This design was run with modified .lib files in place of the original ASAP7 PDK's. Gate delays, capacitances and power were changed (see the excerpt below), so these are not the results of the original ASAP7. The PDK's .lef, .gds and wire RC files are unchanged.

File: src/rtl/bpu.sv
// Direct-mapped branch prediction unit: tagged entries with a target and a saturating
// direction counter; combinational lookup, single-edge training. Optional stats via `BPU_STATS_EN.
module bpu #(
  parameter int PC_WIDTH      = 8,
  parameter int NUM_ENTRIES   = 16,
  parameter int COUNTER_WIDTH = 2,
  parameter int STAT_WIDTH    = 16
) (
  input  logic                  clk,
  input  logic                  rst,
  input  logic [PC_WIDTH-1:0]   i_pc,
  output logic                  o_hit,
  output logic                  o_taken,
  output logic [PC_WIDTH-1:0]   o_next_pc,
  input  logic                  i_clear,
  input  logic                  i_update_valid,
  input  logic [PC_WIDTH-1:0]   i_update_pc,
  input  logic                  i_update_taken,
  input  logic [PC_WIDTH-1:0]   i_update_target,
`ifdef BPU_STATS_EN
  input  logic                  i_update_predicted,
  output logic [STAT_WIDTH-1:0] o_update_count,
  output logic [STAT_WIDTH-1:0] o_mispredict_count
`else
  input  logic                  i_update_predicted
`endif
);

  localparam int IDX_W = $clog2(NUM_ENTRIES);
  localparam int TAG_W = PC_WIDTH - IDX_W;
  localparam logic [COUNTER_WIDTH-1:0] CTR_MAX = '1;
  localparam logic [COUNTER_WIDTH-1:0] CTR_WNT = CTR_MAX >> 1;
  localparam logic [COUNTER_WIDTH-1:0] CTR_WT  = ~CTR_WNT;

  logic                     valid_q  [NUM_ENTRIES];
  logic                     valid_d  [NUM_ENTRIES];
  logic [TAG_W-1:0]         tag_q    [NUM_ENTRIES];
  logic [TAG_W-1:0]         tag_d    [NUM_ENTRIES];
  logic [PC_WIDTH-1:0]      target_q [NUM_ENTRIES];
  logic [PC_WIDTH-1:0]      target_d [NUM_ENTRIES];
  logic [COUNTER_WIDTH-1:0] ctr_q    [NUM_ENTRIES];
  logic [COUNTER_WIDTH-1:0] ctr_d    [NUM_ENTRIES];

  logic [IDX_W-1:0] lk_idx;
  logic [TAG_W-1:0] lk_tag;
  logic [IDX_W-1:0] up_idx;
  logic [TAG_W-1:0] up_tag;
  logic             up_hit;

  assign lk_idx = i_pc[IDX_W-1:0];
  assign lk_tag = i_pc[PC_WIDTH-1:IDX_W];
  assign up_idx = i_update_pc[IDX_W-1:0];
  assign up_tag = i_update_pc[PC_WIDTH-1:IDX_W];

  // Lookup reads only registered state, so a same-cycle update is never bypassed.
  always_comb begin
    o_hit     = valid_q[lk_idx] && (tag_q[lk_idx] == lk_tag);
    o_taken   = o_hit && ctr_q[lk_idx][COUNTER_WIDTH-1];
    o_next_pc = o_taken ? target_q[lk_idx] : i_pc + PC_WIDTH'(1);
  end

  // Training has no handshake: an update strobe is consumed every cycle it is high.
  always_comb begin
    valid_d  = valid_q;
    tag_d    = tag_q;
    target_d = target_q;
    ctr_d    = ctr_q;
    up_hit   = valid_q[up_idx] && (tag_q[up_idx] == up_tag);
    if (i_clear) begin
      for (int i = 0; i < NUM_ENTRIES; i++) valid_d[i] = 1'b0;
    end else if (i_update_valid) begin
      if (up_hit) begin
        if (i_update_taken) begin
          target_d[up_idx] = i_update_target;
          if (ctr_q[up_idx] != CTR_MAX) ctr_d[up_idx] = ctr_q[up_idx] + COUNTER_WIDTH'(1);
        end else if (ctr_q[up_idx] != '0) begin
          ctr_d[up_idx] = ctr_q[up_idx] - COUNTER_WIDTH'(1);
        end
      end else if (i_update_taken) begin
        valid_d[up_idx]  = 1'b1;
        tag_d[up_idx]    = up_tag;
        target_d[up_idx] = i_update_target;
        ctr_d[up_idx]    = CTR_WT;
      end
    end
  end

  always_ff @(posedge clk or posedge rst) begin
    if (rst) begin
      for (int i = 0; i < NUM_ENTRIES; i++) begin
        valid_q[i]  <= 1'b0;
        tag_q[i]    <= '0;
        target_q[i] <= '0;
        ctr_q[i]    <= CTR_WNT;
      end
    end else begin
      valid_q  <= valid_d;
      tag_q    <= tag_d;
      target_q <= target_d;
      ctr_q    <= ctr_d;
    end
  end

`ifdef BPU_STATS_EN
  logic [STAT_WIDTH-1:0] upd_cnt_q, upd_cnt_d;
  logic [STAT_WIDTH-1:0] mis_cnt_q, mis_cnt_d;

  // Stats count every strobe, including ones dropped by a same-cycle clear.
  always_comb begin
    upd_cnt_d = upd_cnt_q;
    mis_cnt_d = mis_cnt_q;
    if (i_update_valid && (upd_cnt_q != '1)) upd_cnt_d = upd_cnt_q + STAT_WIDTH'(1);
    if (i_update_valid && (i_update_predicted != i_update_taken) && (mis_cnt_q != '1))
      mis_cnt_d = mis_cnt_q + STAT_WIDTH'(1);
  end

  always_ff @(posedge clk or posedge rst) begin
    if (rst) begin
      upd_cnt_q <= '0;
      mis_cnt_q <= '0;
    end else begin
      upd_cnt_q <= upd_cnt_d;
      mis_cnt_q <= mis_cnt_d;
    end
  end

  assign o_update_count     = upd_cnt_q;
  assign o_mispredict_count = mis_cnt_q;
`else
  logic unused_predicted;
  assign unused_predicted = i_update_predicted;
`endif

endmodule
File: config.mk
export PLATFORM = asap7
export DESIGN_NAME = bpu
export DESIGN_NICKNAME = d
export VERILOG_FILES = /design/src/rtl/bpu.sv
export SDC_FILE = /design/constraint.sdc
export NUM_CORES = 1
export LEC_CHECK = 0
export ABC_AREA = 1
export BC_NLDM_LIB_FILES = /design/modified/asap7sc7p5t_AO_RVT_FF_nldm_211120.lib /design/modified/asap7sc7p5t_INVBUF_RVT_FF_nldm_220122.lib /design/modified/asap7sc7p5t_OA_RVT_FF_nldm_211120.lib /design/modified/asap7sc7p5t_SIMPLE_RVT_FF_nldm_211120.lib /design/modified/asap7sc7p5t_SEQ_RVT_FF_nldm_220123.lib
export BUFFER_PORTS_ARGS = -buffer_cell BUFx4_ASAP7_75t_R
export CAP_MARGIN = 10
export CORE_UTILIZATION = 62
export CORNER = BC
export DETAILED_ROUTE_END_ITERATION = 10
export GPL_TIMING_DRIVEN = 0
export PLACE_DENSITY = 0.9
export SYNTH_ARGS = -nofsm -noshare
export SYNTH_HDL_FRONTEND = slang
export SYNTH_SLANG_ARGS = --single-unit
File: constraint.sdc
# times in ps, capacitances in fF
create_clock -name clk -period 1130 [get_ports clk]
set_input_delay 56.5 -clock clk [delete_from_list [all_inputs] [get_ports clk]]
set_output_delay 56.5 -clock clk [all_outputs]
set_load 2 [all_outputs]
File: asap7_excerpts/config.mk
# Some lines of asap7/config.mk
# The design's config.mk overrides what is set with ?=.
export DONT_USE_CELLS          = *x1p*_ASAP7* *xp*_ASAP7*
export DONT_USE_CELLS          += SDF* ICG*
export MIN_ROUTING_LAYER       ?= M2
export MIN_CLK_ROUTING_LAYER   ?= M4
export MAX_ROUTING_LAYER       ?= M7
File: asap7_excerpts/tech.lef
# Some lines of asap7/lef/asap7_tech_1x_201209.lef
LAYER M1
  TYPE ROUTING ;
  DIRECTION VERTICAL ;
  PITCH 0.036 ;
  WIDTH 0.018 ;
END M1
LAYER M2
  TYPE ROUTING ;
  DIRECTION HORIZONTAL ;
  WIDTH 0.018 ;
  PITCH 0.045 0.036 ;
END M2
LAYER M3
  TYPE ROUTING ;
  DIRECTION VERTICAL ;
  PITCH 0.036 ;
  WIDTH 0.018 ;
END M3
LAYER M4
  TYPE ROUTING ;
  DIRECTION HORIZONTAL ;
  PITCH 0.048 ;
  WIDTH 0.024 ;
END M4
LAYER M5
  TYPE ROUTING ;
  DIRECTION VERTICAL ;
  PITCH 0.048 ;
  WIDTH 0.024 ;
END M5
LAYER M6
  TYPE ROUTING ;
  DIRECTION HORIZONTAL ;
  PITCH 0.064 ;
  WIDTH 0.032 ;
END M6
LAYER M7
  TYPE ROUTING ;
  DIRECTION VERTICAL ;
  PITCH 0.064 ;
  WIDTH 0.032 ;
  TYPE ROUTING ;
  DIRECTION VERTICAL ;
END M7
# Some lines of asap7/lef/asap7sc7p5t_28_R_1x_220121a.lef
SITE asap7sc7p5t
  CLASS CORE ;
  SIZE 0.054 BY 0.270 ;
END asap7sc7p5t
File: asap7_excerpts/setRC.tcl
# Some lines of asap7/setRC.tcl
# kohm/um and fF/um, for estimates until the routed wires are extracted.
set_layer_rc -layer M2 -resistance 4.62311E-02 -capacitance 1.84542E-01
set_layer_rc -layer M3 -resistance 3.63251E-02 -capacitance 1.53955E-01
set_layer_rc -layer M4 -resistance 2.03083E-02 -capacitance 1.89434E-01
set_layer_rc -layer M5 -resistance 1.93005E-02 -capacitance 1.71593E-01
set_layer_rc -layer M6 -resistance 1.18619E-02 -capacitance 1.76146E-01
set_layer_rc -layer M7 -resistance 1.25311E-02 -capacitance 1.47030E-01
set_wire_rc -signal -resistance 3.23151E-02 -capacitance 1.73323E-01
set_wire_rc -clock -resistance 5.13971E-02 -capacitance 1.44549E-01
File: asap7_excerpts/modified/cells.lib
/* modified .lib (not the original values) */
/* An excerpt, not the whole library; the values are the modified ones that the flow read. Cells:
   for some kinds of gate, the type with the most instances after synthesis of the first run. Some
   cells of the worst setup path after layout of the first run are included. Delay tables are given
   for some arcs of that path, cut to the rows and columns near its slews and loads. Where several
   tables fit an arc's edges, the slowest sets its delay; tables that set no delay on this path are
   left out. The other tables are samples, cut to their first index points. Units and nominal
   conditions, the same in each file, are given once. Other cells, attributes and tables are
   omitted. */
/* /design/modified/asap7sc7p5t_AO_RVT_FF_nldm_211120.lib (modified) */
library (asap7sc7p5t_AO_RVT_FF_nldm_211120) {
  delay_model : table_lookup;
  capacitive_load_unit (1,ff);
  leakage_power_unit : "1pW";
  time_unit : "1ps";
  voltage_unit : "1V";
  nom_voltage : 0.77;
  lu_table_template (delay_template_7x7_x1) {
    variable_1 : input_net_transition;
    variable_2 : total_output_net_capacitance;
  }
  power_lut_template (power_template_7x7_x1) {
    variable_1 : input_transition_time;
    variable_2 : total_output_net_capacitance;
  }
  cell (AO21x1_ASAP7_75t_R) {
    area : 0.08748;
    leakage_power () {
      value : 105.799;
    }
    pin (Y) {
      direction : output;
      function : "(A1 * A2) + (B)";
      internal_power () {
        related_pin : "B";
        when : "(!A1 * !A2)";
        rise_power (power_template_7x7_x1) {
          index_1 ("5, 10, 20");
          index_2 ("0.72, 1.44");
          values ( \
            "0.112107, 0.117381", \
            "0.106724, 0.111064", \
            "0.103572, 0.107506" \
          );
        }
      }
    }
    pin (A1) {
      direction : input;
      capacitance : 0.675809;
      rise_capacitance : 0.675809;
      fall_capacitance : 0.666641;
    }
    pin (A2) {
      direction : input;
      capacitance : 0.691249;
      rise_capacitance : 0.691249;
      fall_capacitance : 0.691061;
    }
    pin (B) {
      direction : input;
      capacitance : 0.691565;
      rise_capacitance : 0.683232;
      fall_capacitance : 0.691565;
    }
  }
  cell (AO221x1_ASAP7_75t_R) {
    area : 0.1458;
    pin (Y) {
      direction : output;
      function : "(A1 * A2) + (B1 * B2) + (C)";
      timing () {
        related_pin : "B2";
        timing_sense : positive_unate;
        timing_type : combinational;
        when : "(A1 * !A2 * B1 * !C)";
        cell_fall (delay_template_7x7_x1) {
          index_1 ("10, 20");
          index_2 ("0.72, 1.44, 2.88, 5.76");
          values ( \
            "16.226, 18.2336, 21.5572, 27.3331", \
            "18.5226, 20.5193, 23.8313, 29.61" \
          );
        }
      }
    }
    pin (A1) {
      direction : input;
      capacitance : 0.571594;
      rise_capacitance : 0.563399;
      fall_capacitance : 0.571594;
    }
    pin (A2) {
      direction : input;
      capacitance : 0.534331;
      rise_capacitance : 0.531231;
      fall_capacitance : 0.534331;
    }
    pin (B1) {
      direction : input;
      capacitance : 0.621774;
      rise_capacitance : 0.621759;
      fall_capacitance : 0.621774;
    }
    pin (B2) {
      direction : input;
      capacitance : 0.585969;
      rise_capacitance : 0.585969;
      fall_capacitance : 0.580437;
    }
    pin (C) {
      direction : input;
      capacitance : 0.582509;
      rise_capacitance : 0.57409;
      fall_capacitance : 0.582509;
    }
  }
  cell (AOI21x1_ASAP7_75t_R) {
    area : 0.11664;
    pin (Y) {
      direction : output;
      function : "(!A1 * !B) + (!A2 * !B)";
      timing () {
        related_pin : "A1";
        timing_sense : negative_unate;
        timing_type : combinational;
        cell_fall (delay_template_7x7_x1) {
          index_1 ("5, 10, 20");
          index_2 ("0.36, 0.72, 1.44");
          values ( \
            "4.30016, 4.8948, 6.09596", \
            "5.2835, 5.99838, 7.21395", \
            "6.58518, 7.4844, 9.10822" \
          );
        }
      }
    }
    pin (A1) {
      direction : input;
      capacitance : 1.35137;
      rise_capacitance : 1.33338;
      fall_capacitance : 1.35137;
    }
    pin (A2) {
      direction : input;
      capacitance : 1.18785;
      rise_capacitance : 1.18684;
      fall_capacitance : 1.18785;
    }
    pin (B) {
      direction : input;
      capacitance : 1.35337;
      rise_capacitance : 1.35337;
      fall_capacitance : 1.35065;
    }
  }
}
/* /design/modified/asap7sc7p5t_INVBUF_RVT_FF_nldm_220122.lib (modified) */
library (asap7sc7p5t_INVBUF_RVT_FF_nldm_211120) {
  lu_table_template (delay_template_7x7_x1) {
    variable_1 : input_net_transition;
    variable_2 : total_output_net_capacitance;
  }
  cell (BUFx2_ASAP7_75t_R) {
    area : 0.0729;
    leakage_power () {
      value : 64.3642;
    }
    pin (Y) {
      direction : output;
      function : "A";
      timing () {
        related_pin : "A";
        timing_sense : positive_unate;
        timing_type : combinational;
        cell_rise (delay_template_7x7_x1) {
          index_1 ("20, 40");
          index_2 ("11.52, 23.04, 46.08");
          values ( \
            "31.5634, 46.9775, 77.6663", \
            "35.4734, 50.8943, 81.5782" \
          );
        }
        cell_fall (delay_template_7x7_x1) {
          index_1 ("5, 10");
          index_2 ("2.88, 5.76, 11.52");
          values ( \
            "15.7616, 19.6152, 26.6266", \
            "17.4176, 21.2416, 28.2509" \
          );
        }
      }
    }
    pin (A) {
      direction : input;
      capacitance : 0.68091;
      rise_capacitance : 0.68091;
      fall_capacitance : 0.680513;
    }
  }
  cell (BUFx4_ASAP7_75t_R) {
    area : 0.10206;
    pin (Y) {
      direction : output;
      function : "A";
      timing () {
        related_pin : "A";
        timing_sense : positive_unate;
        timing_type : combinational;
        cell_fall (delay_template_7x7_x1) {
          index_1 ("5, 10, 20");
          index_2 ("2.88, 5.76");
          values ( \
            "19.1368, 21.7275", \
            "20.6574, 23.2957", \
            "24.1609, 26.7837" \
          );
        }
      }
    }
    pin (A) {
      direction : input;
      capacitance : 0.68672;
      rise_capacitance : 0.68672;
      fall_capacitance : 0.686157;
    }
  }
  cell (INVx1_ASAP7_75t_R) {
    area : 0.04374;
    leakage_power () {
      value : 31.3116;
    }
    pin (Y) {
      direction : output;
      function : "!A";
      timing () {
        related_pin : "A";
        timing_sense : negative_unate;
        timing_type : combinational;
        cell_rise (delay_template_7x7_x1) {
          index_1 ("20, 40");
          index_2 ("1.44, 2.88");
          values ( \
            "8.89704, 12.3772", \
            "11.8474, 16.5093" \
          );
        }
      }
    }
    pin (A) {
      direction : input;
      capacitance : 0.717902;
      rise_capacitance : 0.717862;
      fall_capacitance : 0.717902;
    }
  }
}
/* /design/modified/asap7sc7p5t_OA_RVT_FF_nldm_211120.lib (modified) */
library (asap7sc7p5t_OA_RVT_FF_nldm_211120) {
  lu_table_template (delay_template_7x7_x1) {
    variable_1 : input_net_transition;
    variable_2 : total_output_net_capacitance;
  }
  cell (OA21x2_ASAP7_75t_R) {
    area : 0.10206;
    leakage_power () {
      value : 69.8519;
    }
    pin (Y) {
      direction : output;
      function : "(A1 * B) + (A2 * B)";
      timing () {
        related_pin : "A1";
        timing_sense : positive_unate;
        timing_type : combinational;
        cell_rise (delay_template_7x7_x1) {
          index_1 ("5, 10");
          index_2 ("1.44, 2.88");
          values ( \
            "22.8811, 26.5833", \
            "25.0192, 28.7222" \
          );
        }
      }
    }
    pin (A1) {
      direction : input;
      capacitance : 0.810048;
      rise_capacitance : 0.799257;
      fall_capacitance : 0.810048;
    }
    pin (A2) {
      direction : input;
      capacitance : 0.849522;
      rise_capacitance : 0.849522;
      fall_capacitance : 0.849432;
    }
    pin (B) {
      direction : input;
      capacitance : 0.833581;
      rise_capacitance : 0.833581;
      fall_capacitance : 0.82432;
    }
  }
}
/* /design/modified/asap7sc7p5t_SIMPLE_RVT_FF_nldm_211120.lib (modified) */
library (asap7sc7p5t_SIMPLE_RVT_FF_nldm_250407) {
  lu_table_template (delay_template_7x7) {
    variable_1 : input_net_transition;
    variable_2 : total_output_net_capacitance;
  }
  power_lut_template (power_template_7x7) {
    variable_1 : input_transition_time;
    variable_2 : total_output_net_capacitance;
  }
  cell (AND2x2_ASAP7_75t_R) {
    area : 0.08748;
    cell_leakage_power : 87.7339;
    leakage_power () {
      value : 87.7339;
    }
    pin (Y) {
      direction : output;
      function : "(A * B)";
      timing () {
        related_pin : "A";
        timing_sense : positive_unate;
        timing_type : combinational;
        cell_rise (delay_template_7x7) {
          index_1 ("5, 10");
          index_2 ("1.44, 2.88, 5.76");
          values ( \
            "18.6179, 21.8059, 27.3051", \
            "19.8606, 23.0455, 28.5375" \
          );
        }
      }
    }
    pin (A) {
      direction : input;
      capacitance : 0.644701;
      rise_capacitance : 0.644701;
      fall_capacitance : 0.631829;
    }
    pin (B) {
      direction : input;
      capacitance : 0.657793;
      rise_capacitance : 0.656798;
      fall_capacitance : 0.657793;
    }
  }
  cell (NAND2x1_ASAP7_75t_R) {
    area : 0.08748;
    cell_leakage_power : 56.2276;
    leakage_power () {
      value : 56.2276;
    }
    pin (Y) {
      direction : output;
      function : "(!A) + (!B)";
      timing () {
        related_pin : "A";
        timing_sense : negative_unate;
        timing_type : combinational;
        cell_rise (delay_template_7x7) {
          index_1 ("5, 10");
          index_2 ("0.72, 1.44");
          values ( \
            "7.59984, 9.56206", \
            "9.2061, 11.18" \
          );
        }
      }
    }
    pin (A) {
      direction : input;
      capacitance : 1.44583;
      rise_capacitance : 1.44583;
      fall_capacitance : 1.40072;
    }
    pin (B) {
      direction : input;
      capacitance : 1.44794;
      rise_capacitance : 1.44578;
      fall_capacitance : 1.44794;
    }
  }
  cell (NOR2x1_ASAP7_75t_R) {
    area : 0.08748;
    cell_leakage_power : 43.1205;
    leakage_power () {
      value : 43.1205;
    }
    pin (Y) {
      direction : output;
      function : "(!A * !B)";
      timing () {
        related_pin : "A";
        timing_sense : negative_unate;
        timing_type : combinational;
        cell_rise (delay_template_7x7) {
          index_1 ("5, 10");
          index_2 ("0.72, 1.44, 2.88");
          values ( \
            "6.38392, 8.16131, 11.6376", \
            "7.53061, 9.36473, 12.8585" \
          );
        }
      }
      internal_power () {
        related_pin : "B";
        rise_power (power_template_7x7) {
          index_1 ("5, 10");
          index_2 ("0.72, 1.44");
          values ( \
            "0.442911, 0.453146", \
            "0.43153, 0.440019" \
          );
        }
      }
    }
    pin (A) {
      direction : input;
      capacitance : 1.07855;
      rise_capacitance : 1.04222;
      fall_capacitance : 1.07855;
    }
    pin (B) {
      direction : input;
      capacitance : 1.09315;
      rise_capacitance : 1.09315;
      fall_capacitance : 1.09121;
    }
  }
  cell (TIEHIx1_ASAP7_75t_R) {
    area : 0.04374;
    cell_leakage_power : 0.657283;
    leakage_power () {
      value : 0.657283;
    }
    pin (H) {
      direction : output;
      function : "1";
    }
  }
  cell (XOR2x2_ASAP7_75t_R) {
    area : 0.16038;
    cell_leakage_power : 126.176;
    leakage_power () {
      value : 126.176;
    }
    pin (Y) {
      direction : output;
      function : "(A * !B) + (!A * B)";
      timing () {
        related_pin : "A";
        timing_sense : non_unate;
        timing_type : combinational;
        cell_rise (delay_template_7x7) {
          index_1 ("5, 10, 20");
          index_2 ("1.44, 2.88, 5.76");
          values ( \
            "19.4808, 21.6611, 25.3725", \
            "20.7183, 22.902, 26.6127", \
            "22.8704, 25.056, 28.769" \
          );
        }
      }
    }
    pin (A) {
      direction : input;
      capacitance : 1.03566;
      rise_capacitance : 0.955468;
      fall_capacitance : 1.03566;
    }
    pin (B) {
      direction : input;
      capacitance : 1.12501;
      rise_capacitance : 1.12501;
      fall_capacitance : 1.11821;
    }
  }
}
/* /design/modified/asap7sc7p5t_SEQ_RVT_FF_nldm_220123.lib (modified) */
library (asap7sc7p5t_SEQ_RVT_FF_nldm_220123) {
  lu_table_template (delay_template_7x7) {
    variable_1 : input_net_transition;
    variable_2 : total_output_net_capacitance;
  }
  power_lut_template (passive_power_template_7x1) {
    variable_1 : input_transition_time;
  }
  cell (DFFASRHQNx1_ASAP7_75t_R) {
    area : 0.37908;
    leakage_power () {
      value : 146.817;
    }
    pin (QN) {
      direction : output;
      function : "IQN";
      timing () {
        related_pin : "CLK";
        timing_sense : non_unate;
        timing_type : rising_edge;
        cell_rise (delay_template_7x7) {
          index_1 ("5, 10, 20");
          index_2 ("0.72, 1.44");
          values ( \
            "48.0271, 52.6185", \
            "49.9967, 54.6013", \
            "53.5168, 58.122" \
          );
        }
      }
    }
    pin (CLK) {
      direction : input;
      capacitance : 0.503152;
      rise_capacitance : 0.503152;
      fall_capacitance : 0.502958;
      internal_power () {
        when : "(!D * !RESETN * !SETN * !QN)";
        rise_power (passive_power_template_7x1) {
          index_1 ("5, 10, 20");
          values ( \
            "0.384675, 0.379109, 0.373718" \
          );
        }
      }
    }
    pin (D) {
      direction : input;
      capacitance : 0.623429;
      rise_capacitance : 0.623429;
      fall_capacitance : 0.620511;
    }
    pin (RESETN) {
      direction : input;
      capacitance : 0.802909;
      rise_capacitance : 0.802909;
      fall_capacitance : 0.800303;
    }
    pin (SETN) {
      direction : input;
      capacitance : 1.16446;
      rise_capacitance : 1.16211;
      fall_capacitance : 1.16446;
    }
    ff (IQN,IQNN) {
      clear : "!SETN";
      clocked_on : "CLK";
      next_state : "!D";
      preset : "!RESETN";
    }
  }
}
(results with the modified .lib)
== After elaboration in Yosys (flattened, before gate mapping) ==
Cells that the tools add are included.
Word-level totals
  output and inout bits: 10
  input bits: 30
  register bits after elaboration: 240
  word-level logic and storage cells: 139
Cells by class
  bitwise logic cells: 8
  reductions and logical operators: 13
  equality and inequality tests: 5
  multiplexer cells: 43
  magnitude comparators: 3
  add/subtract/negate cells: 3
Operators with widths (count)
  $mux 32: 5
  $bwmux 128: 1
  $bwmux 32: 2
  $bwmux 64: 1
  $mux 16: 4
  $bmux 4 s4: 2
  $bmux 8 s4: 1
  $demux 8 s4: 1
  $mux 8: 4
  $or 16x16->16: 2
  $mux 4: 5
  $and 16x16->16: 1
  $bmux 2 s4: 2
  $demux 4 s4: 1
  $not 16->16: 1
  $ge 5x5->1 const B: 2
  $mux 2: 5
  $not 4->5: 2
  $reduce_bool 2->1: 5
  $add 8x1->8 const B: 1
  $bmux 1 s4: 2
  $demux 2 s4: 1
  $eq 4x4->1: 2
  $reduce_and 3->1: 2
  other kinds (11): 20

== Logic depth before layout (Yosys ltp) ==
Gate-level depths: netlist of the first run.
  word-level depth: 10
  gate-level depth with buffers: 19
  mapped depth without buffers: 15

== Worst setup path after synthesis of the first run ==
OpenSTA, ideal clock, no wires.
  kind: in2out
  from: input port i_pc[0]
  to: output port o_next_pc[4]
  cell stages on the path: 12
  path slack: 782.2 ps
  required time: 1073.5 ps
  arrival: 291.3 ps
  buffers on the path: 7
  cells stage by stage: BUFx2 INVx1 BUFx3 BUFx3 BUFx2 BUFx3 BUFx3 BUFx2 AOI21x1 AO221x1 AOI22x1 AOI21x1
On the way
  word-level cells in the longest chain between the ends: 8
  elaborated cells between the ends (all ways): 18
  classes of those cells: add/sub (1); eq/ne (1); mux (13); bitwise (1); reduce/logical (2)
RTL lines
  start: declaration: RTL line 11  | input logic [PC_WIDTH-1:0] i_pc,
  $not 4->5 (not written as such): RTL line 57, 58, 59
  $bmux 4 s4: RTL line 57  | o_hit = valid_q[lk_idx] && (tag_q[lk_idx] == lk_tag);
  $mux 4 (not written as such) (2 in series): RTL line 57
  $eq 4x4->1: RTL line 57
  $logic_and 1x1->1: RTL line 57
  $logic_and 1x1->1: RTL line 58  | o_taken = o_hit && ctr_q[lk_idx][COUNTER_WIDTH-1];
  $mux 8 (*): RTL line 59  | o_next_pc = o_taken ? target_q[lk_idx] : i_pc + PC_WIDTH'(1);
  end: declaration: RTL line 14  | output logic [PC_WIDTH-1:0] o_next_pc,
Every way passes the cells marked *; elsewhere a longest branch is shown, timed or not. The select of a mux whose other input is x is not followed.

== Worst setup path after layout of the first run ==
Same ends and word-level chain as after synthesis.

== The excerpt's cells in the synthesized netlist of the first run ==
Instances and area
  NOR2x1: count 283, area 24.757 um2
  DFFASRHQNx1: count 240, area 90.979 um2
  INVx1: count 237, area 10.366 um2
  AO21x1: count 227, area 19.858 um2
  AOI21x1: count 181, area 21.112 um2
  BUFx2: count 75, area 5.468 um2
  NAND2x1: count 69, area 6.036 um2
  AND2x2: count 46, area 4.024 um2
  OA21x2: count 45, area 4.593 um2
  AO221x1: count 30, area 4.374 um2
  XOR2x2: count 11, area 1.764 um2
  TIEHIx1: count 1, area 0.044 um2
  other types (25): count 188, area 27.308 um2
  total: count 1633, area 220.683 um2

== Slew, load and delay along the final worst setup path of the first run ==
Extracted parasitics: loads include the wires, and delays are computed at the effective capacitance, not at the whole load.
Start of the path
  kind: in2out
  input arrival: 56.5 ps
Arcs
  BUFx2: arc A->Y, edge in and out fall->fall, wire delay to the input 0.1 ps, input transition 0.2 ps, output load 9.20 fF, cell delay 20.5 ps
  INVx1: arc A->Y, edge in and out fall->rise, wire delay to the input 2.9 ps, input transition 29.9 ps, output load 2.16 fF, cell delay 12.3 ps
  BUFx3: arc A->Y, edge in and out rise->rise, wire delay to the input 0.1 ps, input transition 15.7 ps, output load 11.00 fF, cell delay 23.2 ps
  BUFx3: arc A->Y, edge in and out rise->rise, wire delay to the input 2.9 ps, input transition 28.3 ps, output load 15.18 fF, cell delay 30.0 ps
  BUFx2: arc A->Y, edge in and out rise->rise, wire delay to the input 0.9 ps, input transition 35.8 ps, output load 13.38 fF, cell delay 36.2 ps
  BUFx3: arc A->Y, edge in and out rise->rise, wire delay to the input 2.1 ps, input transition 46.0 ps, output load 11.62 fF, cell delay 29.9 ps
  BUFx3: arc A->Y, edge in and out rise->rise, wire delay to the input 1.0 ps, input transition 28.5 ps, output load 15.24 fF, cell delay 29.7 ps
  BUFx2: arc A->Y, edge in and out rise->rise, wire delay to the input 2.0 ps, input transition 36.6 ps, output load 15.01 fF, cell delay 38.4 ps
  AOI21x1: arc A2->Y, edge in and out rise->fall, wire delay to the input 3.0 ps, input transition 51.6 ps, output load 0.83 fF, cell delay 8.6 ps
  AO221x1: arc B2->Y, edge in and out fall->fall, wire delay to the input 0.1 ps, input transition 11.1 ps, output load 2.06 fF, cell delay 19.7 ps
  AOI22x1: arc A2->Y, edge in and out fall->rise, wire delay to the input 0.4 ps, input transition 12.7 ps, output load 1.47 fF, cell delay 9.8 ps
  AOI21x1: arc A1->Y, edge in and out rise->fall, wire delay to the input 0.1 ps, input transition 14.4 ps, output load 1.40 fF, cell delay 7.9 ps
  BUFx4: arc A->Y, edge in and out fall->fall, wire delay to the input 0.2 ps, input transition 14.5 ps, output load 2.26 fF, cell delay 21.6 ps
At the end point
  arrival: 360.6 ps
  required time: 1073.5 ps
  path slack: 712.9 ps

(results with the modified .lib)
==> flow_summary.json, run 1 <==
{
  "grt-ovfl-total": 0,
  "place_hpwl_mm": 3.90,
  "yosysWarnings": 1,
  "synthCells": 1633,
  "p_clk_share_pct": 21.9,
  "pwr-share-comb_pct": 27.6,
  "final_cell_mix": "283 x NOR2x1, 240 x DFFASRHQNx1, 240 x TIEHIx1",
  "startpoint_type": "primary input",
  "grt_pass1_wl_mm": 8.19,
  "cp_cell_sequence": "BUFx2 > INVx1 > BUFx3 > BUFx3 > BUFx2 > BUFx3 > BUFx3 > BUFx2 > AOI21x1 > AO221x1 > AOI22x1 > AOI21x1 > BUFx4",
  "placed_cell_area_um2": 239,
  "ys_seq_area_share_pct": 41.2,
  "port_buffers": 28,
  "initial_utilization_pct": 63.0,
  "dp_cells": 2040,
  "ant_nets": 0,
  "insertion_delay_ps": 81,
  "n_fill_cell": 1657,
  "htree_levels": 1,
  "clk_path_buf_depth": 3,
  "layout.cells.non_filler": 2100,
  "setup_violations": 0,
  "leakage_nw": 105,
  "grtUsageTotal_pct": 15.0,
  "yosys_register_bits": 240,
  "finClkSkew_ps": 6.82,
  "m3_length_mm": 2.76,
  "post-route-util_pct": 70.4,
  "fin_nets": 1975,
  "first_pass_iters": 4,
  "cts_inserted_buffers": 25,
  "setup_ws_ps": 713,
  "drt-m2-wl_mm": 1.55,
  "syn_to_final_growth_pct": 11.7,
  "grt_setup_unrepaired": "no",
  "switchingPower_mw": 0.337,
  "seq_area_um2": 91.0,
  "first_global_vias": 14500,
  "clkTransAtPathRegs_ps": 13,
  "io_pins": 40,
  "report.final.slew_viol_count": 0,
  "max_clock_freq_ghz": 2.40,
  "drv_cap": 0,
  "pwr_density_cell_nw_per_um2": 3890,
  "gp_congestion": 0.622,
  "via_count": 16600,
  "fp.dieH_um": 20.9,
  "avgSynthCellArea_um2": 0.135,
  "reg2reg_depth": 13,
  "worstPathRequired_ps": 1074,
  "fin_area_um2": 246,
  "r2r_start": "tag_q[9]",
  "crit_path_max_fanout": 10,
  "netSwitchingFraction_pct": 35.1,
  "peakVddDrop_v": 0.00129,
  "final_hold_viol_count": 0,
  "drtIter0Drc": 596,
  "wl_mm": 5.41,
  "fin_setup_tns_ps": 0,
  "die_w_um": 20.9,
  "intPower_mw": 0.622,
  "crit_slowest_cell": "BUFx2",
  "criticalPathCategory": "primary input to output port",
  "ys_types": 37,
  "die_area_um2": 435,
  "max_slew.worst_pin.slew_ps": 233,
  "cts-root-buf": "BUFx4",
  "cp_slowest_stage_delay_ps": 38,
  "cpMostUsedCell": "BUFx3",
  "hold_class": "primary input to asynchronous set/reset pin",
  "fin_crit_sh_pct": 36.9,
  "cts_num_sinks": 240,
  "wl_m4_um": 901,
  "cp_top_family": "buffers and inverters",
  "reg2reg_slack_ps": 819,
  "status": "finished, final reports clean",
  "cts_tree": "built",
  "crit_path_start": "i_pc[0]",
  "grt_max_degree": 85,
  "seqPwrFrac_pct": 50.5,
  "endpoint_kind": "output port",
  "post-cts-setup-buffers": 0,
  "multi_input_area_um2": 110,
  "r2r-end": "ctr_q[7]",
  "worstPathArrival_ps": 361,
  "remaining_drc_errors": 0,
  "coreArea_um2": 350,
  "place_ws_ps": 723,
  "final_common_cell": "NOR2x1",
  "period_needed_ps": 417,
  "syn_area_um2": 221,
  "via_per_inst": 7.89,
  "rows": 69,
  "worst_slew_margin_rel_pct": 27.2,
  "wl_per_cell_um": 2.57,
  "drive_gt1_share_pct": 16.5,
  "cp.buffers_inverters": 9,
  "n_antenna_cell": 0
}
==> synth_stat cells, drive strengths merged <==
master     number  area [um^2]
NAND2          69         6.04
XOR2           11         1.76
AO221          30         4.37
AND2           46         4.02
OA221           2        0.467
DFFASRHQN     240         91.0
BUF           101         8.65
OAI21          26         3.03
AOI21         181         21.1
XNOR2           3        0.481
AO21          229         20.1
INV           241         10.7
OAI22           1        0.146
NAND3           1        0.160
AND3            2        0.175
AOI211         11         1.92
AOI221         15         3.06
AOI22          34         4.96
AO31            1        0.233
TIEHI           1       0.0437
AO22            6        0.787
OA21           45         4.59
OA211           9         1.05
OA22            1        0.146
NOR3           35         5.74
AO32            2        0.233
NOR2          290         25.8
==> worst max-delay path by stage <==
stage,slack (ps),cells after the start,to
final,713,13,o_next_pc[4]
after global routing,711,13,o_next_pc[0]
after floorplan,555,1,ctr_q[0]
after detailed placement,723,13,o_next_pc[0]
after global placement,397,2,ctr_q[28]
after CTS,722,13,o_next_pc[0]
==> worst register-to-register path: stages, from the launching register on <==
cell         delay [ps]
DFFASRHQNx1          73
NOR3x1               16
NOR2x1               10
AOI21x1               8
NOR2x1               15
NAND2x1              12
NOR2x1               10
AOI21x1              12
INVx1                11
NOR3x2               24
BUFx3                34
BUFx2                36
AOI211x1             20
AOI21x1               8
==> routing by layer <==
| metal | GRT usage [%] | up-vias | share of wire [%] |
|---|---|---|---|
| M7 | 0 | - | 0 |
| M3 | 32.1 | 1653 | 51 |
| M2 | 33.9 | 8971 | 29 |
| M5 | 3.34 | 6 | 3.6 |
| M6 | 0 | 0 | 0.11 |
| M1 | - | 5746 | - |
| M4 | 3.80 | 184 | 17 |
==> timing repair <==
| item | CTS | global route |
|---|---|---|
| resized for setup | 0 | 0 |
| hold endpoints to repair | 116 | 8 |
| hold buffers | 15 | 1 |
==> registers in the layout (all words and copies together) (netlist names) <==
| signal | cells |
|---|---|
| tag_q | 64 |
| valid_q | 16 |
| ctr_q | 32 |
| target_q | 128 |
==> per-stage QoR <==
stage | power, mW | hold slack, ps
2_1_floorplan | 0.718 | 46.2
3_3_place_gp | 0.752 | 48.1
3_5_place_dp | 0.749 | 48.8
4_1_cts | 0.954 | 0.890
5_1_grt | 0.982 | 0.398
6_report | 0.959 | 1.19
==> power groups by stage <==
stage | Combinational (mW) | Sequential [mW] | Clock [mW]
floorplan | 0.227 | 0.491 | 0
global placement | 0.253 | 0.499 | 0
detailed placement | 0.258 | 0.491 | 0
CTS | 0.260 | 0.484 | 0.209
global route | 0.274 | 0.488 | 0.220
finish | 0.264 | 0.485 | 0.210
==> final cells by class <==
| class | instances | share of cell area (%) |
|---|---|---|
| clock buffer | 43 | 2.64 |
| clock inverter | 1 | 0.0296 |
| inverter | 241 | 4.35 |
| tie | 240 | 4.26 |
| buffer | 101 | 3.51 |
| multi-input combinational | 1050 | 44.8 |
| tap | 138 | 1.63 |
| sequential | 240 | 36.9 |
| timing repair buffer | 46 | 1.89 |
==> cell families (layout without fill, tap and decap cells) <==
kind of cell	Yosys count	count (layout)	synth area share (%)
compound gates	593	593	30.0
xor+xnor	14	14	1.02
buf+inv	342	432	8.75
simple gates	443	443	19.0
flops	240	240	41.2
other cells	1	240	0.0198
Power figures use the tool's default switching activity.
==> inputs of run 2 (changes only) <==
--- a/config.mk
+++ b/config.mk
@@ -9,11 +9,11 @@
 export BC_NLDM_LIB_FILES = /design/modified/asap7sc7p5t_AO_RVT_FF_nldm_211120.lib /design/modified/asap7sc7p5t_INVBUF_RVT_FF_nldm_220122.lib /design/modified/asap7sc7p5t_OA_RVT_FF_nldm_211120.lib /design/modified/asap7sc7p5t_SIMPLE_RVT_FF_nldm_211120.lib /design/modified/asap7sc7p5t_SEQ_RVT_FF_nldm_220123.lib
 export BUFFER_PORTS_ARGS = -buffer_cell BUFx4_ASAP7_75t_R
 export CAP_MARGIN = 10
-export CORE_UTILIZATION = 62
+export CORE_UTILIZATION = 57
 export CORNER = BC
 export DETAILED_ROUTE_END_ITERATION = 10
 export GPL_TIMING_DRIVEN = 0
-export PLACE_DENSITY = 0.9
+export PLACE_DENSITY = 0.88
 export SYNTH_ARGS = -nofsm -noshare
 export SYNTH_HDL_FRONTEND = slang
 export SYNTH_SLANG_ARGS = --single-unit
==> constraint.sdc (replaced) <==
# times in ps, capacitances in fF
create_clock -name clk -period 380 [get_ports clk]
set_input_delay 19 -clock clk [delete_from_list [all_inputs] [get_ports clk]]
set_output_delay 19 -clock clk [all_outputs]
set_load 2 [all_outputs]
(results with the modified .lib)
==> run 2 against run 1 <==
  * First-iteration DRC count is 31% lower
  * Wire length is 4.2% higher
  * Hold slack better by 2.5 ps
  * Register-to-register slack worse by 770 ps
  * Worst setup slack worse by 700 ps
  * Global-route usage is 0.81 points lower
  * Combinational power grew to 3.1 times the previous value
  * Power grew to 3.0 times the previous value
  * Sequential share of layout area is 0.83 points lower
  * Critical path type is now register to output port
==> flow_summary.json, run 2 (same netlist as run 1, synthesis figures left out) <==
{
  "via_per_inst": 7.73,
  "gp_congestion": 0.611,
  "cp_slowest_stage_delay_ps": 70,
  "rows": 72,
  "initial_utilization_pct": 57.9,
  "max_slew.worst_pin.slew_ps": 241,
  "intPower_mw": 1.85,
  "clkTransAtPathRegs_ps": 13,
  "drtIter0Drc": 410,
  "n_antenna_cell": 0,
  "min_to": "ctr_q[14]",
  "final_common_cell": "NOR2x1",
  "endpoint_kind": "output port",
  "criticalPathCategory": "register to output port",
  "m4_usage_pct": 3.11,
  "r2r-end": "tag_q[34]",
  "finClkSkew_ps": 8.58,
  "htree_levels": 1,
  "cp_cell_sequence": "AND2x2 > AOI21x1 > AOI21x1 > AOI21x1 > AOI22x1 > XOR2x2 > INVx1 > NOR2x1 > NAND2x1 > NOR3x1 > AO21x1 > BUFx4",
  "die_w_um": 21.7,
  "worst_slew_margin_rel_pct": 24.7,
  "drive_gt1_share_pct": 19.5,
  "crit_path_max_fanout": 9,
  "wl_mm": 5.63,
  "reg2reg_slack_ps": 49,
  "hp-start": "i_update_valid",
  "seqPwrFrac_pct": 50.3,
  "final_hold_viol_count": 0,
  "hold_depth": 7,
  "io_pins": 40,
  "status": "finished, final reports clean",
  "reg.largest.list": "target_q (128), tag_q (64), ctr_q (32)",
  "grt_max_degree": 108,
  "grtUsagem3_pct": 31.3,
  "cpMostUsedCell": "AOI21x1",
  "place_ws_ps": 40.7,
  "worstPathRequired_ps": 361,
  "p_clk_share_pct": 21.5,
  "first_global_vias": 15100,
  "largest_reg_flops": 128,
  "netSwitchingFraction_pct": 35.4,
  "grt_setup_unrepaired": "no",
  "startpoint_type": "register",
  "clk_path_buf_depth": 3,
  "report.final.slew_viol_count": 0,
  "grt_util_m2_pct": 31.3,
  "post-route-util_pct": 66.2,
  "cts-root-buf": "BUFx4",
  "r2r_start": "tag_q[37]",
  "grt_pass1_wl_mm": 8.47,
  "cts_inserted_buffers": 25,
  "fin_crit_sh_pct": 95.7,
  "die_area_um2": 470,
  "regMostFlops": "target_q",
  "pwr_density_cell_nw_per_um2": 11400,
  "layout.cells.non_filler": 2178,
  "cts_num_sinks": 240,
  "place_hpwl_mm": 3.98,
  "worstPathArrival_ps": 345,
  "setup_ws_ps": 16.2,
  "setup_violations": 0,
  "crit_slowest_cell": "DFFASRHQNx1",
  "grt-busiest-layer": "M2",
  "insertion_delay_ps": 82,
  "period_needed_ps": 364,
  "leakage_nw": 107,
  "grtUsageTotal_pct": 14.2,
  "wl_per_cell_um": 2.59,
  "final_cell_mix": "283 x NOR2x1, 240 x DFFASRHQNx1, 240 x TIEHIx1",
  "port_buffers": 28,
  "dp_cells": 2046,
  "max_clock_freq_ghz": 2.75,
  "ant_nets": 0,
  "hold_class": "primary input to register",
  "hold_slack_ps": 3.69,
  "syn_to_final_growth_pct": 14.2,
  "peakVddDrop_v": 0.00362,
  "first_pass_iters": 4,
  "drv_cap": 0,
  "fin_nets": 2047,
  "cts_tree": "built",
  "via_count": 16800,
  "remaining_drc_errors": 0,
  "coreArea_um2": 381,
  "pwr-share-comb_pct": 28.2,
  "switchingPower_mw": 1.02,
  "fp.dieH_um": 21.7,
  "grt-ovfl-total": 0,
  "reg2reg_depth": 18
}
run 2: cell types whose count changed in the layout (fill, tap and decap cells not counted), sizes merged:
| cell | delta |
|---|---|
| CKINVDC | +2 |
| BUF | +71 |
| INV | -1 |
run 2: power by group through the flow:
| stage | Combinational, mW | Clock (mW) | Sequential (mW) |
|---|---|---|---|
| after floorplan | 0.676 | 0 | 1.45 |
| after global placement | 0.754 | 0 | 1.47 |
| after detailed placement | 0.770 | 0 | 1.46 |
| after CTS | 0.796 | 0.617 | 1.44 |
| after global routing | 0.839 | 0.644 | 1.45 |
| final | 0.809 | 0.618 | 1.44 |
run 2: per-layer routing:
metal  vias to the layer above  routed length [um]
M7                           -                   0
M6                           0                   2
M5                           2                 193
M4                         175                 878
M3                        1639                2960
M2                        9139                1600
M1                        5890                   -
run 2: how the worst max path moves through the flow:
stage                         start           end  slack, ps
after floorplan                 rst      ctr_q[0]         98
after global placement          rst     ctr_q[12]         -2
after detailed placement    i_pc[0]  o_next_pc[5]         41
after CTS                 tag_q[42]  o_next_pc[1]         21
after global routing      tag_q[42]  o_next_pc[3]          7
final                     tag_q[42]  o_next_pc[3]         16
run 2: worst max-delay path, delay by kind of cell (launching register included):
family | cells | cell delay (ps)
AOI/OAI and AO/OA | 5 | 59
buffers and inverters | 2 | 27
xor gates and xnor gates | 1 | 19
and+or+nand+nor | 4 | 84
DFF | 1 | 70
run 2: stage by stage:
stage / TNS, ps / cell area (um^2) / power (mW)
detailed placement: 0 / 239 / 2.23
global placement: -10.3 / 238 / 2.22
CTS: 0 / 252 / 2.85
finish: 0 / 252 / 2.87
floorplan: 0 / 231 / 2.12
global route: 0 / 252 / 2.93
run 2: final cells by class:
| class | count | area (um^2) |
|---|---|---|
| Inverter | 241 | 10.7 |
| Sequential cell | 240 | 91.0 |
| Buffer | 101 | 8.65 |
| Clock buffer | 42 | 6.18 |
| Tie cell | 240 | 10.5 |
| Tap cell | 144 | 4.20 |
| Multi-Input combinational cell | 1050 | 110 |
| Fill cell | 1813 | 129 |
| Timing Repair Buffer | 118 | 9.91 |
| Clock inverter | 2 | 0.642 |
run 2: repair_timing:
| item | CTS | global route |
|---|---|---|
| resized for setup | 0 | 0 |
| hold buffers | 88 | 0 |
| endpoints found under the hold margin | 460 | 0 |
| setup buffers | 0 | 0 |
==> inputs of run 3 (changes only) <==
==> constraint.sdc (replaced) <==
# times in ps, capacitances in fF
create_clock -name clk -period 292 [get_ports clk]
set_input_delay 14.6 -clock clk [delete_from_list [all_inputs] [get_ports clk]]
set_output_delay 14.6 -clock clk [all_outputs]
set_load 2 [all_outputs]
(results with the modified .lib)
==> run 3 against run 2 <==
  * The flow now finishes with violations (setup timing)
  * First-iteration DRC count rose by 12%
  * Global-route usage increased by 0.20 points
  * Cell count up 2.4%
  * Worst setup slack got worse by 60 ps
  * Clock power grew 31%
  * Sequential power up 30%
  * Clock-buffer cell count unchanged
  * Utilization rose by 2.1 points
  * Sequential share of layout area fell by 1.1 points
  * Wire length rose by 4.1%
  * Design area grew 3.1%
  * Critical path type unchanged
  * Largest cell class unchanged
  * Largest power group unchanged
==> flow_summary.json, run 3 (same netlist as run 1, synthesis figures left out) <==
{
  "status": "finished with violations",
  "violations": "setup timing",
  "ant_nets": 0,
  "first_pass_iters": 4,
  "r2r-end": "ctr_q[11]",
  "pwr_density_cell_nw_per_um2": 14500,
  "htree_levels": 1,
  "finClkSkew_ps": 9.41,
  "grt_max_degree": 108,
  "reg2reg_slack_ps": -17,
  "fin_area_um2": 260,
  "wl_per_cell_um": 2.63,
  "endpoint_kind": "output port",
  "io_pins": 40,
  "placed_cell_area_um2": 239,
  "largest_reg_flops": 128,
  "hold_class": "primary input to register",
  "die_area_um2": 470,
  "period_needed_ps": 336,
  "min_to": "target_q[9]",
  "reg2reg_depth": 16,
  "max_slew.worst_pin.slew_ps": 241,
  "first_global_vias": 15300,
  "cp_top_family": "compound AO/OA/AOI/OAI gates",
  "place_hpwl_mm": 3.98,
  "report.final.slew_viol_count": 0,
  "insertion_delay_ps": 83,
  "port_buffers": 28,
  "coreArea_um2": 381,
  "reg.largest.list": "target_q (128), tag_q (64), ctr_q (32)",
  "die_w_um": 21.7,
  "peakVddDrop_v": 0.00479,
  "fp.dieH_um": 21.7,
  "regMostFlops": "target_q",
  "drtIter0Drc": 458,
  "startpoint_type": "register",
  "remaining_drc_errors": 0,
  "crit_slowest_cell": "DFFASRHQNx1",
  "cts_num_sinks": 240,
  "drv_cap": 0,
  "grt_pass1_wl_mm": 8.59,
  "grt-ovfl-total": 0,
  "via_count": 17400,
  "hold_depth": 6,
  "cp.buffers_inverters": 3,
  "via_per_inst": 7.78,
  "clk_path_buf_depth": 3,
  "clkTransAtPathRegs_ps": 14,
  "grtUsageTotal_pct": 14.4,
  "final_cell_mix": "269 x NOR2x1, 240 x DFFASRHQNx1, 240 x TIEHIx1",
  "grt_setup_unrepaired": "yes",
  "final_common_cell": "NOR2x1",
  "dp_cells": 2046,
  "layout.cells.non_filler": 2230,
  "initial_utilization_pct": 57.9,
  "fin_crit_sh_pct": 115,
  "hp-start": "i_update_target[1]",
  "max_clock_freq_ghz": 2.98,
  "cts_inserted_buffers": 25,
  "final_hold_viol_count": 0,
  "n_antenna_cell": 0,
  "cts-root-buf": "BUFx4",
  "power.total_mw": 3.78,
  "setup_violations": 79,
  "cp_cell_sequence": "INVx1 > OA21x2 > AOI21x1 > AOI21x1 > AOI22x1 > XOR2x2 > INVx1 > NOR2x2 > NAND2x2 > NOR3x2 > AO21x2 > BUFx6f",
  "worstPathArrival_ps": 321,
  "criticalPathCategory": "register to output port",
  "gp_congestion": 0.611,
  "syn_to_final_growth_pct": 17.8,
  "wl_mm": 5.87,
  "rows": 72,
  "fin_nets": 2099,
  "r2r_start": "tag_q[21]",
  "crit_path_max_fanout": 5,
  "cp_slowest_stage_delay_ps": 60,
  "worstPathRequired_ps": 277,
  "cts_tree": "built",
  "leakage_nw": 113,
  "drive_gt1_share_pct": 22.7,
  "setup_ws_ps": -44.0,
  "worst_slew_margin_rel_pct": 24.8
}
## run 3: changes by cell type in the layout (fill, tap and decap cells not counted), sizes merged
cell	before	now
BUF	261	306
NOR2	290	295
NOR3	35	37
## run 3: what timing repair did
item / in CTS / in global routing
endpoints found under the hold margin: 464 / 0
setup endpoints to repair: 92 / 100
hold buffers: 90 / 0
setup buffers: 14 / 27
pin swaps: 17 / 17
resized for setup: 36 / 42
cloned: 5 / 6
## run 3: metrics by stage
stage	setup slack, ps	hold slack [ps]	TNS, ps	util [%]
floorplan	14.7	11.8	0	-
global placement	-85.8	25.6	-1550	62.5
detailed placement	-38.5	25.9	-612	62.7
CTS	-47.4	0.455	-441	67.0
global route	-51.8	0.418	-1267	68.2
finish	-44.0	2.14	-857	68.2
## run 3: worst max-delay path by stage
stage               slack [ps]           end      start  cells after the start
floorplan                   15      ctr_q[0]        rst                      1
global placement           -86     ctr_q[12]        rst                      2
detailed placement         -38  o_next_pc[5]    i_pc[0]                     13
CTS                        -47  o_next_pc[4]  tag_q[26]                     13
global route               -52  o_next_pc[3]  tag_q[26]                     13
finish                     -44  o_next_pc[3]  tag_q[43]                     12
## run 3: final cells by class
type	instances	area, um^2
Multi-Input combinational cell	1057	113
Tap cell	144	4.20
Fill cell	1729	121
Inverter	241	10.8
Sequential cell	240	91.0
Clock buffer	42	6.18
Timing Repair Buffer	165	14.9
Tie cell	240	10.5
Buffer	99	8.92
Clock inverter	2	0.642
## run 3: power by group
part	internal [mW]	switching, mW
Combinational	0.435	0.661
Sequential	1.65	0.224
Clock	0.342	0.466
## run 3: metal layers
metal	up-vias	part of all wire (%)	wire length, um	global-route usage, %
M7	-	0.068	4	0
M6	2	0.051	3	0
M5	4	3.4	198	3.16
M4	178	16	968	3.06
M3	1796	52	3050	31.8
M2	9380	28	1640	31.9
M1	5999	-	-	-
## run 3: worst register-to-register path, stage by stage, from the launching register on
cell,delay (ps)
DFFASRHQNx1,59
BUFx3,20
NOR2x1,8
INVx1,7
AOI21x1,6
INVx1,7
AOI21x1,7
NOR2x1,15
AOI21x1,12
NOR2x2,12
NAND2x2,13
NOR3x2,19
AOI21x1,29
NOR2x2,30
BUFx6f,25
AOI21x1,9
AO21x2,11
